<file path="src/rtl/parity_pkg.sv">
// Shared types and helpers for the parity checking pipeline.
// Group width, stage bundle and the 4-input XNOR reduction.
package parity_pkg;

  localparam int GROUP_W    = 4;
  localparam int DATA_MAX_W = 512;

  typedef struct packed {
    logic [DATA_MAX_W-1:0] data;
    logic                  par;
    logic                  valid;
  } par_stage_t;

  function automatic logic xnor4(input logic [GROUP_W-1:0] v);
    return ~^v;
  endfunction

endpackage

</file>
<file path="src/rtl/parity_group_reduce.sv">
// Combinational bank of 4-input XNOR parity cells.
// One output bit per nibble of the data word.
module parity_group_reduce
  import parity_pkg::*;
#(
  parameter int DATA_W = 32
) (
  input  logic [DATA_W-1:0]         data,
  output logic [DATA_W/GROUP_W-1:0] grp
);

  for (genvar i = 0; i < DATA_W / GROUP_W; i++) begin : g_cell
    assign grp[i] = xnor4(data[GROUP_W*i +: GROUP_W]);
  end

endmodule

</file>
<file path="src/rtl/parity_check_pipe.sv">
// Two-stage valid/ready parity checker with saturating error count.
// Define PARITY_ODD_EN to check odd parity instead of even.
module parity_check_pipe
  import parity_pkg::*;
#(
  parameter int DATA_W = 32,
  parameter int CNT_W  = 16
) (
  input  logic              CLK,
  input  logic              RST,
  input  logic              in_valid,
  output logic              in_ready,
  input  logic [DATA_W-1:0] in_data,
  input  logic              in_par,
  output logic              out_valid,
  input  logic              out_ready,
  output logic [DATA_W-1:0] out_data,
  output logic              out_err,
  output logic [CNT_W-1:0]  err_cnt,
  output logic              err_sticky,
  input  logic              clr
);

  localparam int   G     = DATA_W / GROUP_W;
  localparam logic G_ODD = (G % 2) == 1;

  if (DATA_W % GROUP_W != 0 || DATA_W < GROUP_W ||
      DATA_W > DATA_MAX_W) begin : g_bad_w
    $error("DATA_W must be a multiple of 4 within range");
  end
  if (CNT_W < 1) begin : g_bad_cnt
    $error("CNT_W must be at least 1");
  end

  par_stage_t      s1_q;
  par_stage_t      s2_q;
  logic [G-1:0]    grp;
  logic [G-1:0]    s1_g;
  logic            s2_err;
  logic            s1_ready;
  logic            s2_ready;
  logic            p;
  logic            err_d;
  logic            err_hs;
  logic            unused_s2;

  parity_group_reduce #(
    .DATA_W(DATA_W)
  ) u_grp (
    .data(in_data),
    .grp (grp)
  );

  assign s2_ready = !s2_q.valid || out_ready;
  assign s1_ready = !s1_q.valid || s2_ready;
  assign in_ready = s1_ready;

  // Nibble XNORs each add an inversion; an odd group count flips p back.
  assign p = (^s1_g) ^ G_ODD;

`ifdef PARITY_ODD_EN
  assign err_d = ~(p ^ s1_q.par);
`else
  assign err_d = p ^ s1_q.par;
`endif

  always_ff @(posedge CLK or posedge RST) begin
    if (RST) begin
      s1_q <= '0;
      s1_g <= '0;
    end else if (s1_ready) begin
      s1_q.valid <= in_valid;
      if (in_valid) begin
        s1_q.data <= DATA_MAX_W'(in_data);
        s1_q.par  <= in_par;
        s1_g      <= grp;
      end
    end
  end

  always_ff @(posedge CLK or posedge RST) begin
    if (RST) begin
      s2_q   <= '0;
      s2_err <= 1'b0;
    end else if (s2_ready) begin
      s2_q.valid <= s1_q.valid;
      if (s1_q.valid) begin
        s2_q.data <= s1_q.data;
        s2_q.par  <= s1_q.par;
        s2_err    <= err_d;
      end
    end
  end

  assign out_valid = s2_q.valid;
  assign out_data  = s2_q.data[DATA_W-1:0];
  assign out_err   = s2_err;
  assign unused_s2 = ^{s2_q.par, s2_q.data};

  assign err_hs = s2_q.valid && out_ready && s2_err;

  always_ff @(posedge CLK or posedge RST) begin
    if (RST) begin
      err_cnt    <= '0;
      err_sticky <= 1'b0;
    end else if (clr) begin
      err_cnt    <= err_hs ? CNT_W'(1) : '0;
      err_sticky <= err_hs;
    end else if (err_hs) begin
      if (err_cnt != '1) err_cnt <= err_cnt + CNT_W'(1);
      err_sticky <= 1'b1;
    end
  end

endmodule

</file>
<file path="config.mk">
export PLATFORM = ihp-sg13g2
export DESIGN_NAME = parity_check_pipe
export DESIGN_NICKNAME = d
export VERILOG_FILES = /design/src/rtl/parity_pkg.sv /design/src/rtl/parity_group_reduce.sv /design/src/rtl/parity_check_pipe.sv
export SDC_FILE = /design/constraint.sdc
export NUM_CORES = 1
export LEC_CHECK = 0
export BUFFER_PORTS_ARGS = -buffer_cell sg13g2_buf_2
export CAP_MARGIN = 10
export CORE_MARGIN = 22
export CORE_UTILIZATION = 40
export DETAILED_ROUTE_END_ITERATION = 16
export MAX_ROUTING_LAYER = Metal4
export PLACE_DENSITY = 0.67
export SETUP_SLACK_MARGIN = 0.5
export SLEW_MARGIN = 20
export SYNTH_ARGS = -nofsm -noshare
export SYNTH_HDL_FRONTEND = slang
export SYNTH_SLANG_ARGS = --single-unit
</file>
<file path="constraint.sdc">
create_clock -name CLK -period 3.1 [get_ports CLK]
set_clock_uncertainty 0.1 [all_clocks]
set_input_delay 0.31 -clock CLK [delete_from_list [all_inputs] [get_ports CLK]]
set_output_delay 0.31 -clock CLK [all_outputs]
set_load 0.03 [all_outputs]
</file>
==> results.txt, run 1 <==
The number of antenna violations at the first check in global routing was 0; the worst supply voltage drop on vdd was 4.32 mV. The number of setup buffers added after CTS is 0. The flip-flop and latch count after synthesis is 93. Combinational logic burns 15.6% of the power. The run gives 0 as the number of endpoints failing setup at the final stage. The run gives 629 nW as the reported leakage power. After floorplanning, the core was divided into 35 placement rows.

The run gives 95 as the number of DRC markers after the initial detailed-route iteration. For the number of well taps, the log shows 0. The max-capacitance violation count was 0. TritonCTS built the clock tree. The net count after synthesis is 340.

The first detailed-routing pass took 4 iterations. Data on the critical path is required at its endpoint by 3.22 ns. The cell area after synthesis came out at 0.00722 mm².

The later-pin clock latency in the skew report is 0.33 ns, and the clock period minus worst slack is 1.47 ns. The clock net in this run drives a total of 93 sinks. Dividing the detail-routed wire length by the instance count gives 29.1 µm.

The capturing element type of the critical path is a flop. The internal power of the cells totals 2.49 mW. For the fraction of power consumed by sequential logic, the log shows 62.7%. In this run the tightest slew margin relative to its limit is 88.4%. For this run, the register share of the synthesized area comes to 63.1%.

The clock share of power is 21.7%. The number of hold buffers added after CTS was 0. After clock tree synthesis, the clock-pin slew on the worst setup and hold paths is 0.04 ns. The run gives 2482 as the routed via count. The final core utilization was 48.2%.

Prior to clock tree synthesis, the placed netlist has a worst setup slack of 1.46 ns. In this run the worst path has a maximum fanout of 8. Class of the tightest hold or removal check: in2reg. Kind of critical path: reg2reg. The number of buffers on the longest clock path is 2. The final layout net count came out at 462. The average instance in the mapped netlist occupies 23.9 µm². Fill cells in the final layout number 1004. Global routing consumed, over all layers together, 7.58% of the routing resources. In this run the standard cell core region covers 0.0177 mm². The leading area contributor after synthesis is dfrbpq_1. The vertical extent of the die came out at 178 µm. Summed over all nets, the switching power comes to 0.622 mW. The die covers 0.0318 mm². Of the total power, the share spent switching nets is 20.0%. The tools report the number of warnings printed during yosys synthesis as 1. The count of input and output buffers works out to 89. At the pin with the least slew margin, the transition time is 0.292 ns. The tools report the total number of H-tree levels as 4. In the final timing run, aggregate negative setup slack is 0 ns. Remaining antenna violation count after routing: 0. After synthesis, the cell types taking the most area are dfrbpq_1 63%, mux2_1 16%, xnor2_1 4.6%. The final critical-path setup slack was 1.63 ns; the count of instances resized after the clock tree is built was 0. From synthesis to final layout, the design area changed by 18.1%. The diode insertion count for antenna repair came out at 0. The global-route wire length before repair was 18800 µm. The checks that failed: max-fanout violations. CTS placed an instance of buf_4 at the clock tree root. Data arrives at the worst endpoint at 1.59 ns. The number of max-fanout violations in the final report was 1; the I/O pin count was 90.

Cells with a size suffix above 1 make up 25.2% of the layout. Ratio of total power to cell area: 365 mW/mm². Once the floorplan was initialized, standard cells occupied 40.8% of the core. Buffers inserted during clock tree synthesis total 17.

STA classifies the critical path startpoint as a flop. Summed over all layers, the global routing overflow is 0. The tools report the count of final max-slew check failures as 0. After technology mapping, the gate count stands at 302. The number of different library cells used by synthesis comes to 23.

The tools report the hold violation total from the final report as 0. The fraction of synthesized cell area taken by the top area cell type is 63.1%. Weighted congestion at the end of routability-driven global placement: 0.665. Setup repair after global routing left no endpoint under its margin. Final period utilization: 47.4%.

Wires add up to 12400 µm. The logs give 680 MHz for the highest clock rate and 2775 for the via count of the first global-routing pass. The run finished, with violations left. For the minimum hold slack, the log shows 0.0425 ns.

The count of unresolved DRC violations after routing is 0. Entering global routing, the biggest net connects 17 pins. The wire-length estimate of the detail-placed layout is 9930 µm. The via density per instance was 5.84; the floorplan die width was 178 µm.
## final cells by class
| type | count | area, µm² | area share [%] |
|---|---|---|---|
| clock buffer | 17 | 392 | 4.59 |
| clock inverter | 3 | 16.3 | 0.191 |
| inverter | 5 | 27.2 | 0.319 |
| multi-input combinational | 191 | 2530 | 29.6 |
| sequential | 93 | 4560 | 53.4 |
| timing repair buffer | 116 | 1010 | 11.9 |
## synthesized netlist by cell type
master / n
nand2b_1: 4
buf_2: 1
nand3_1: 9
buf_1: 11
nor2_1: 11
inv_1: 5
dfrbpq_1: 93
nor3_2: 1
a221oi_1: 1
buf_8: 1
nand3b_1: 1
o21ai_1: 10
mux2_1: 65
and3_1: 4
nor2b_1: 5
and2_1: 4
xor2_1: 13
nand2_1: 15
nand4_1: 2
a21oi_1: 10
and4_1: 4
nor3_1: 9
xnor2_1: 23
## flip-flops by register name, summed over array words and instances, names as in the netlist
| signal | flops |
|---|---|
| out_data | 32 |
| err_sticky | 1 |
| s1_g | 8 |
| err_cnt | 16 |
| out_valid | 1 |
| s1_q | 34 |
| out_err | 1 |
## power by group through the flow
stage	registers, mW	clock network, mW	logic (mW)
2_1_floorplan	2.07	0	0.218
3_3_place_gp	1.97	0	0.490
3_5_place_dp	1.97	0	0.495
4_1_cts	1.96	0.695	0.497
5_1_grt	1.97	0.738	0.528
6_report	1.95	0.676	0.488
## metal layers
metal	vias to the layer above	wire length [µm]	global-route usage, %
Metal1	1362	-	-
Metal2	1112	6460	13.0
Metal3	8	5890	9.23
Metal4	0	18	0
Metal5	-	0	-
## kinds of logic after synthesis
| kind of cell | after synthesis | share of synthesized area [%] |
|---|---|---|
| AO/OA/AOI/OAI | 21 | 2.71 |
| buffers and inverters | 18 | 1.93 |
| multiplexers | 65 | 16.3 |
| AND/OR/NAND/NOR | 69 | 8.72 |
| flip-flops | 93 | 63.1 |
| XOR/XNOR | 36 | 7.23 |
## worst paths after layout
check | from | to | slack [ns] | cells past startpoint
worst max-delay path | out_valid$_DFFE_PP0P_ | err_cnt[14]$_DFFE_PP0P_ | 1.63 | 5
worst min-delay path | in_valid | s1_q[0]$_DFFE_PP0P_ | 0.04 | 2
worst max register to register | out_valid$_DFFE_PP0P_ | err_cnt[14]$_DFFE_PP0P_ | 1.63 | 5
worst min register to register | s1_g[7]$_DFFE_PP0P_ | s1_g[7]$_DFFE_PP0P_ | 0.19 | 2
max in group asynchronous | RST | s1_q[23]$_DFFE_PP0P_ | 1.88 | 5
min in group asynchronous | RST | err_cnt[0]$_DFFE_PP0P_ | 0.25 | 2
## metrics by stage
stage	cells	instance area, µm²	power (mW)
CTS	424	8510	3.15
finish	425	8530	3.12
detailed placement	404	8110	2.47
global route	425	8530	3.24
global placement	404	8110	2.46
floorplan	302	7220	2.29
## cell usage in the layout, fill, tap and decap left out, drive strengths merged
master	instances
and3	4
dfrbpq	93
xnor2	23
a221oi	1
and2	4
inv	8
xor2	13
mux2	65
nand3b	1
nand2	15
nand4	2
dlygate4sd3	1
buf	132
a21oi	10
nor3	10
nand3	9
nor2	11
nor2b	5
nand2b	4
and4	4
o21ai	10
## worst max-delay path, cell delays in order (launching register included)
cell	delay (ns)
dfrbpq_1	0.21
nand3_1	0.27
nor3_2	0.29
and3_1	0.26
and4_1	0.19
nor3_1	0.04
(Power assumes the default switching activity.)
==> inputs of run 2 (changes only) <==
- clock period: 3.1 -> 1.4 ns (I/O delays scaled with it)
==> run 2 against run 1 <==
  * The flow still finishes with violations (max-fanout violations)
  * Critical path type unchanged
  * Clock power is 140% higher
  * Non-clock buffer count is 128 higher
  * First-iteration DRC count is 21% lower
  * Worst hold slack hardly changed
  * Final cell count is 33% higher
==> results.txt, run 2 (synthesis gave the netlist of run 1 again) <==
Global routing used 9.70% of the available Metal3 tracks. The Metal4 layer usage reported by global route is 0%, and the count of final max-slew check failures is 0. Tracing the worst setup path back leads to its startpoint at err_cnt[3]$_DFFE_PP0P_.

The logs give 0 ns for the summed negative setup slack over all endpoints and 2 for the number of buffers on the longest clock path. The Metal2 routing resource usage after global routing came out at 16.1%. The reported leakage power was 519 nW. The setup path with the least slack is of type reg2reg. Hold is met by 0.0421 ns. In this run the worst hold path is classified as in2async. The share of post-route cells with drive strength above 1 was 40.6%. Relative to the synthesized area, the layout overhead comes to 60.9%. STA classifies the critical path endpoint as a flop. The total area inside the core boundary comes to 0.0177 mm². For the worst-skew pair, the clock arrives at the later sink with an insertion delay of 0.34 ns. The run gives 811 MHz as the highest clock rate. For this design the ratio of total power to cell area is 681 mW/mm².

Clock tree synthesis inserted a total of 17 buffers. In the layout the commonest cells are 85 x buf_8, 83 x buf_1, 65 x mux2_1. During tapcell insertion the tool placed 0 well taps. The tree is rooted in a buf_4. The count of nets left with antenna violations once routing finished came out at 0. Of all nets on the critical path, the largest fanout is 5. The HPWL after detailed placement is 10200 µm. The run gives 417 as the number of cells after detailed placement. The I/O pin count was 90; the total number of H-tree levels was 4.

The tools report the total power consumption of the routed design as 7.91 mW. The total congestion overflow after global routing is 0. The number of max-fanout violations in the final report came out at 1.

The clock period could shrink to 1.23 ns. Data arrives at the worst endpoint at 1.34 ns. Counting cells, the worst reg-to-reg path comes to 7.

The tools report the worst-case headroom to the max-slew limit as 90.8%. The routed layout has 3045 vias. The total buffers and inverters traversed by the critical path came out at 3. The congestion estimate from routability-driven global placement came to 0.657. Once layout is complete, the cells apart from fillers number 564. More flip-flops sit in one register than any other, and that register is s1_q. The number of antenna violations at the first check in global routing came out at 0.

After global routing, the most crowded layer is Metal2. Across every metal layer, demand over resource in global routing totals 8.71%. The largest stage delay on the critical path is 0.19 ns, and the count of standard-cell rows is 35. The floorplan step defined a die boundary enclosing 0.0318 mm². Dividing the detail-routed via count by the number of cells gives 5.40. The critical path goes through nand4_1 > nor3_2 > buf_2 > buf_1 > buf_1 > and3_1 > nor3_2. At the end of the flow the core is filled with cells to 65.6%. Floorplan die width: 178 µm.

The vertical extent of the die works out to 178 µm. Setup repair after global routing could not meet its margin everywhere. Summed over all layers, the routed wires come to 15400 µm. The slowest stage of the critical path is the dfrbpq_2 cell. The worst register-to-register path ends at err_cnt[11]$_DFFE_PP0P_. The run gives 17 as the maximum number of pins on one net before global-route repair. The via count of the first global-routing pass is 3163. The startpoint identified for the worst register-to-register timing path is err_cnt[3]$_DFFE_PP0P_. The run gives 40.8% as the initial core utilization. The most common library cell in the layout ignoring fill and taps was buf_8. The worst supply voltage drop on vdd is 6.08 mV, and the hold violation total from the final report is 0.

Buffers placed on the I/O ports in this run total 89. The checks that failed: max-fanout violations. The max-capacitance violation count was 0.

Broken down by cell family, the worst path's largest delay share belongs to simple AND/OR/NAND/NOR gates. The category of the worst setup path launch point is a flop. The detailed router finished its first iteration with 75 violations. The logic depth of the worst path, buffers included came out at 7. Transition at the pin with the smallest max-transition slack: 0.230 ns. Number of endpoints failing setup at the final stage: 0. 0 antenna diodes ended up in the layout.

Average wire per standard cell: 27.3 µm. At the worst endpoint, the required time is 1.51 ns. The TritonCTS sink count was 93.

The flow ran to the end, but the final reports show violations. The global-route wire length before repair came out at 22100 µm. TritonCTS built the clock tree.

The number of flip-flops under the largest register name came out at 34. The tools report the count of unresolved DRC violations after routing as 0. Before antenna repair, the detailed router went through 4 iterations. The final layout net count is 590, and the clock transition at the registers of the reported paths is 0.04 ns. In this run the register-to-register setup slack is 0.17 ns. The final period utilization came out at 88.1%.
[run 2: changes by cell type in the layout (fill, tap and decap cells not counted), sizes merged]
cell and delta:
buf +104, dlygate4sd3 +35
[run 2: final cells by class]
class                      instances  area, µm²
fill                             772       6100
sequential                        93       4650
timing repair buffer             244       3830
multi-input combinational        191       2620
clock buffer                      28        472
inverter                           5       32.7
clock inverter                     3       16.3
[run 2: metrics by stage]
stage | area [µm²] | setup WS, ns
5_1_grt | 11600 | 0.0981
3_3_place_gp | 8310 | 0.200
6_report | 11600 | 0.167
2_1_floorplan | 7500 | 0.144
3_5_place_dp | 8310 | 0.171
4_1_cts | 10300 | 0.265
[run 2: worst max-delay path by stage]
stage                              end  slack [ns]
2_1_floorplan  err_cnt[14]$_DFFE_PP0P_        0.14
3_3_place_gp   err_cnt[10]$_DFFE_PP0P_        0.20
3_5_place_dp   err_cnt[10]$_DFFE_PP0P_        0.17
4_1_cts         err_cnt[8]$_DFFE_PP0P_        0.27
5_1_grt        err_cnt[11]$_DFFE_PP0P_         0.1
6_report       err_cnt[11]$_DFFE_PP0P_        0.17
[run 2: worst min-delay path, cell delays in order]
cell and delay (ns):
buf_2 0.07, inv_4 0.04, buf_2 0.11
[run 2: report_power, final]
| group | internal (mW) | switching (mW) |
|---|---|---|
| Sequential | 4.21 | 0.217 |
| Clock | 0.956 | 0.678 |
| Combinational | 1.16 | 0.694 |
[run 2: routing by layer]
metal	vias up	routed length (µm)	part of all wire [%]
Metal1	1634	-	-
Metal2	1381	8920	58
Metal3	30	6370	41
Metal4	0	133	0.86
Metal5	-	0	0
[run 2: timing repair]
| item | 4_1_cts | 5_1_grt |
|---|---|---|
| hold buffers | 36 | 0 |
| resized for setup | 111 | 129 |
| gates cloned | 0 | 0 |
| pin swaps | 15 | 23 |
| endpoints found under the setup margin | 123 | 140 |
| hold endpoints to repair | 45 | 0 |
| setup buffers | 30 | 50 |
==> inputs of run 3 (changes only) <==
- CORE_UTILIZATION: 40 -> 45
- PLACE_DENSITY: 0.67 -> 0.73
==> run 3 against run 2 <==
  * The flow finishes with violations (negative hold slack, max-fanout violations)
  * Wire length up 2.4%
  * Global-route usage up 0.88 points
  * Clock power about the same
  * Final cell count down 2.1%
  * First-iteration DRC count up 100%
  * Die area down 8.4%
  * Total power down 0.37%
  * Via count up 2.2%
  * Register-to-register slack worse by 0.02 ns
  * Utilization up 6.4 points
  * Final area down 2.4%
  * Critical path type unchanged
  * Largest power group unchanged
  * Highest routed layer unchanged
==> results.txt, run 3 (synthesis gave the netlist of run 1 again) <==
The run finished, with violations left. The checks that failed: negative hold slack, max-fanout violations. Fill cells in the final layout number 585.

For the maximum number of pins on one net before global-route repair, the log shows 17. After detailed routing, the average wire length per cell comes to 28.6 µm. In the final layout, the multi-input gates occupy 0.00261 mm². The class of the tightest hold or removal check is in2reg. For this design the ratio of total power to cell area is 695 mW/mm².

The transition at the pin with the smallest max-transition slack was 0.245 ns. The minimum hold slack was -0.0206 ns. The floorplan step set the die height to 171 µm. Data arrival time at the worst-slack endpoint: 1.35 ns. Summed negative setup slack over all endpoints: 0 ns. TritonCTS built the clock tree. Setup repair after global routing could not meet its margin everywhere. TritonCTS created 17 clock buffers. Top register by number of flip-flops: s1_q.

The tools report the number of well taps as 0. For this block, wires on Metal2 add up to 8750 µm. For this design, the CTS-stage hold fixing added 37 buffers. The total congestion overflow after global routing was 0; the remaining antenna violation count after routing was 0.

After legalization and detailed placement, the total HPWL measured 9680 µm. Initial core utilization: 45.9%. The tools report the number of max-fanout violations in the final report as 1.

After detailed routing, the Metal3 layer carries 6560 µm of wire. The area growth from synthesis to layout was 57.0%. For the max-capacitance violation count, the log shows 0.

The root buffer selected by CTS was buf_4. The count of final max-slew check failures came out at 0. The logs give 0.34 ns for the later-pin clock latency in the skew report and 0.0291 mm² for the overall die area. The final layout net count was 577; the total number of H-tree levels was 4. The run gives 3216 as the via count of the first global-routing pass. The count of input and output buffers came out at 89. The number of endpoints failing setup at the final stage is 0, and the global-route usage over all layers is 9.60%. STA puts the critical path data required time at 1.50 ns. At the end of routability-driven placement, the weighted congestion stood at 0.681.

Summed over all cells, the static leakage comes to 416 nW. 90 I/O pins were placed. The worst pin sits at a relative slew slack of 90.2%. The final layout contains routed wiring with a total length of 15800 µm. The hold violation total from the final report is 1, and the total Metal4 wirelength after detailed routing is 469 µm. The core region area was 0.0157 mm².

Category of the worst setup path launch point: a flop. Across the whole layout, storage elements account for 0.00466 mm². From left edge to right edge, the die measures 171 µm.

The run gives 2 as the number of buffers on the longest clock path. By startpoint and endpoint, the worst setup path is classified as reg2reg. Counting every sink on the clock net gives 93. The final period utilization was 89.2%. The floorplan has 33 rows. Of all nets on the critical path, the largest fanout is 5.

Cells with a size suffix above 1 make up 40.9% of the layout. Detailed routing inserted a total of 3113 vias. The number of antenna diodes in the final layout is 0. The clock transition at the registers of the reported paths is 0.04 ns. The clock period minus worst slack came out at 1.25 ns. Leaving out fill and tap cells, the most frequent cells in the layout are 79 x buf_8, 76 x buf_1, 65 x mux2_1.

The worst setup path is captured at a flop. Number of antenna violations at the first check in global routing: 0. The count of unresolved DRC violations after routing came out at 0. The library cell used most frequently in the layout, excluding fill and tap cells, is buf_8. Via density per instance: 5.64. Once layout is complete, the utilization of the core stands at 72.0%. The number of flip-flops under the largest register name is 34.

In this run, the number of DRC markers left after iteration 0 of detailed routing was 150. For this run, the detailed router's first-pass iteration total came to 4. The tools report the global-route wire length before repair as 22500 µm. Worst supply voltage drop on vdd: 13.8 mV.

For this run, the top clock speed supported by timing is 801 MHz.
[run 3: changes by cell type in the layout (fill, tap and decap cells not counted), moves of 4 or more]
cell and change:
buf_1 -7, buf_8 -6, nand2_1 -4, nand2_2 +4
[run 3: timing repair]
item                                   4_1_cts  5_1_grt
setup endpoints to repair                  129      144
gates resized for setup                    152       71
pin swaps                                   19       15
setup buffers                               37       36
endpoints found under the hold margin       44        1
[run 3: stage by stage]
step,instances,hold slack [ns],area [µm²],total power [mW],setup WS [ns]
4_1_cts,516,-0.0407,10700,7.66,0.255
2_1_floorplan,302,0.137,7500,5.12,0.144
6_report,552,-0.0206,11300,7.88,0.151
3_5_place_dp,410,0.186,8260,5.50,0.194
5_1_grt,552,-0.0353,11300,8.14,0.0940
3_3_place_gp,410,0.182,8260,5.47,0.221
[run 3: final timing paths]
path	end	cells past startpoint	from	slack, ns
worst max-delay path	err_cnt[8]$_DFFE_PP0P_	6	err_cnt[2]$_DFFE_PP0P_	0.15
worst min-delay path	s1_q[0]$_DFFE_PP0P_	3	out_ready	-0.02
worst max register to register	err_cnt[8]$_DFFE_PP0P_	6	err_cnt[2]$_DFFE_PP0P_	0.15
max in group asynchronous	err_cnt[15]$_DFFE_PP0P_	3	RST	0.79
worst min register to register	s1_g[4]$_DFFE_PP0P_	2	s1_g[4]$_DFFE_PP0P_	0.19
min in group asynchronous	out_valid$_DFFE_PP0P_	3	RST	0.05
[run 3: area by class of cell]
| cell class | count | area share, % |
|---|---|---|
| inverters | 5 | 0.288 |
| clock inverters | 3 | 0.144 |
| multi-input cells | 191 | 23.0 |
| clock buffers | 29 | 4.22 |
| repair buffers | 231 | 31.3 |
| flip-flops and latches | 93 | 41.0 |
[run 3: power by group]
part / internal, mW / switching (mW)
combinational: 1.10 / 0.675
sequential: 4.22 / 0.227
clock: 0.965 / 0.704
[run 3: critical path: stages (launching register included)]
cell and delay (ns):
dfrbpq_2 0.19, nand4_1 0.18, nor3_2 0.15, buf_2 0.15
nand3_1 0.12, xor2_1 0.13, nor2_1 0.11
[run 3: metal layers]
metal	up-vias	GRT usage, %	share of wire [%]
Metal5	-	-	0
Metal4	0	0	3.0
Metal3	74	10.5	42
Metal2	1432	18.0	55
Metal1	1607	-	-
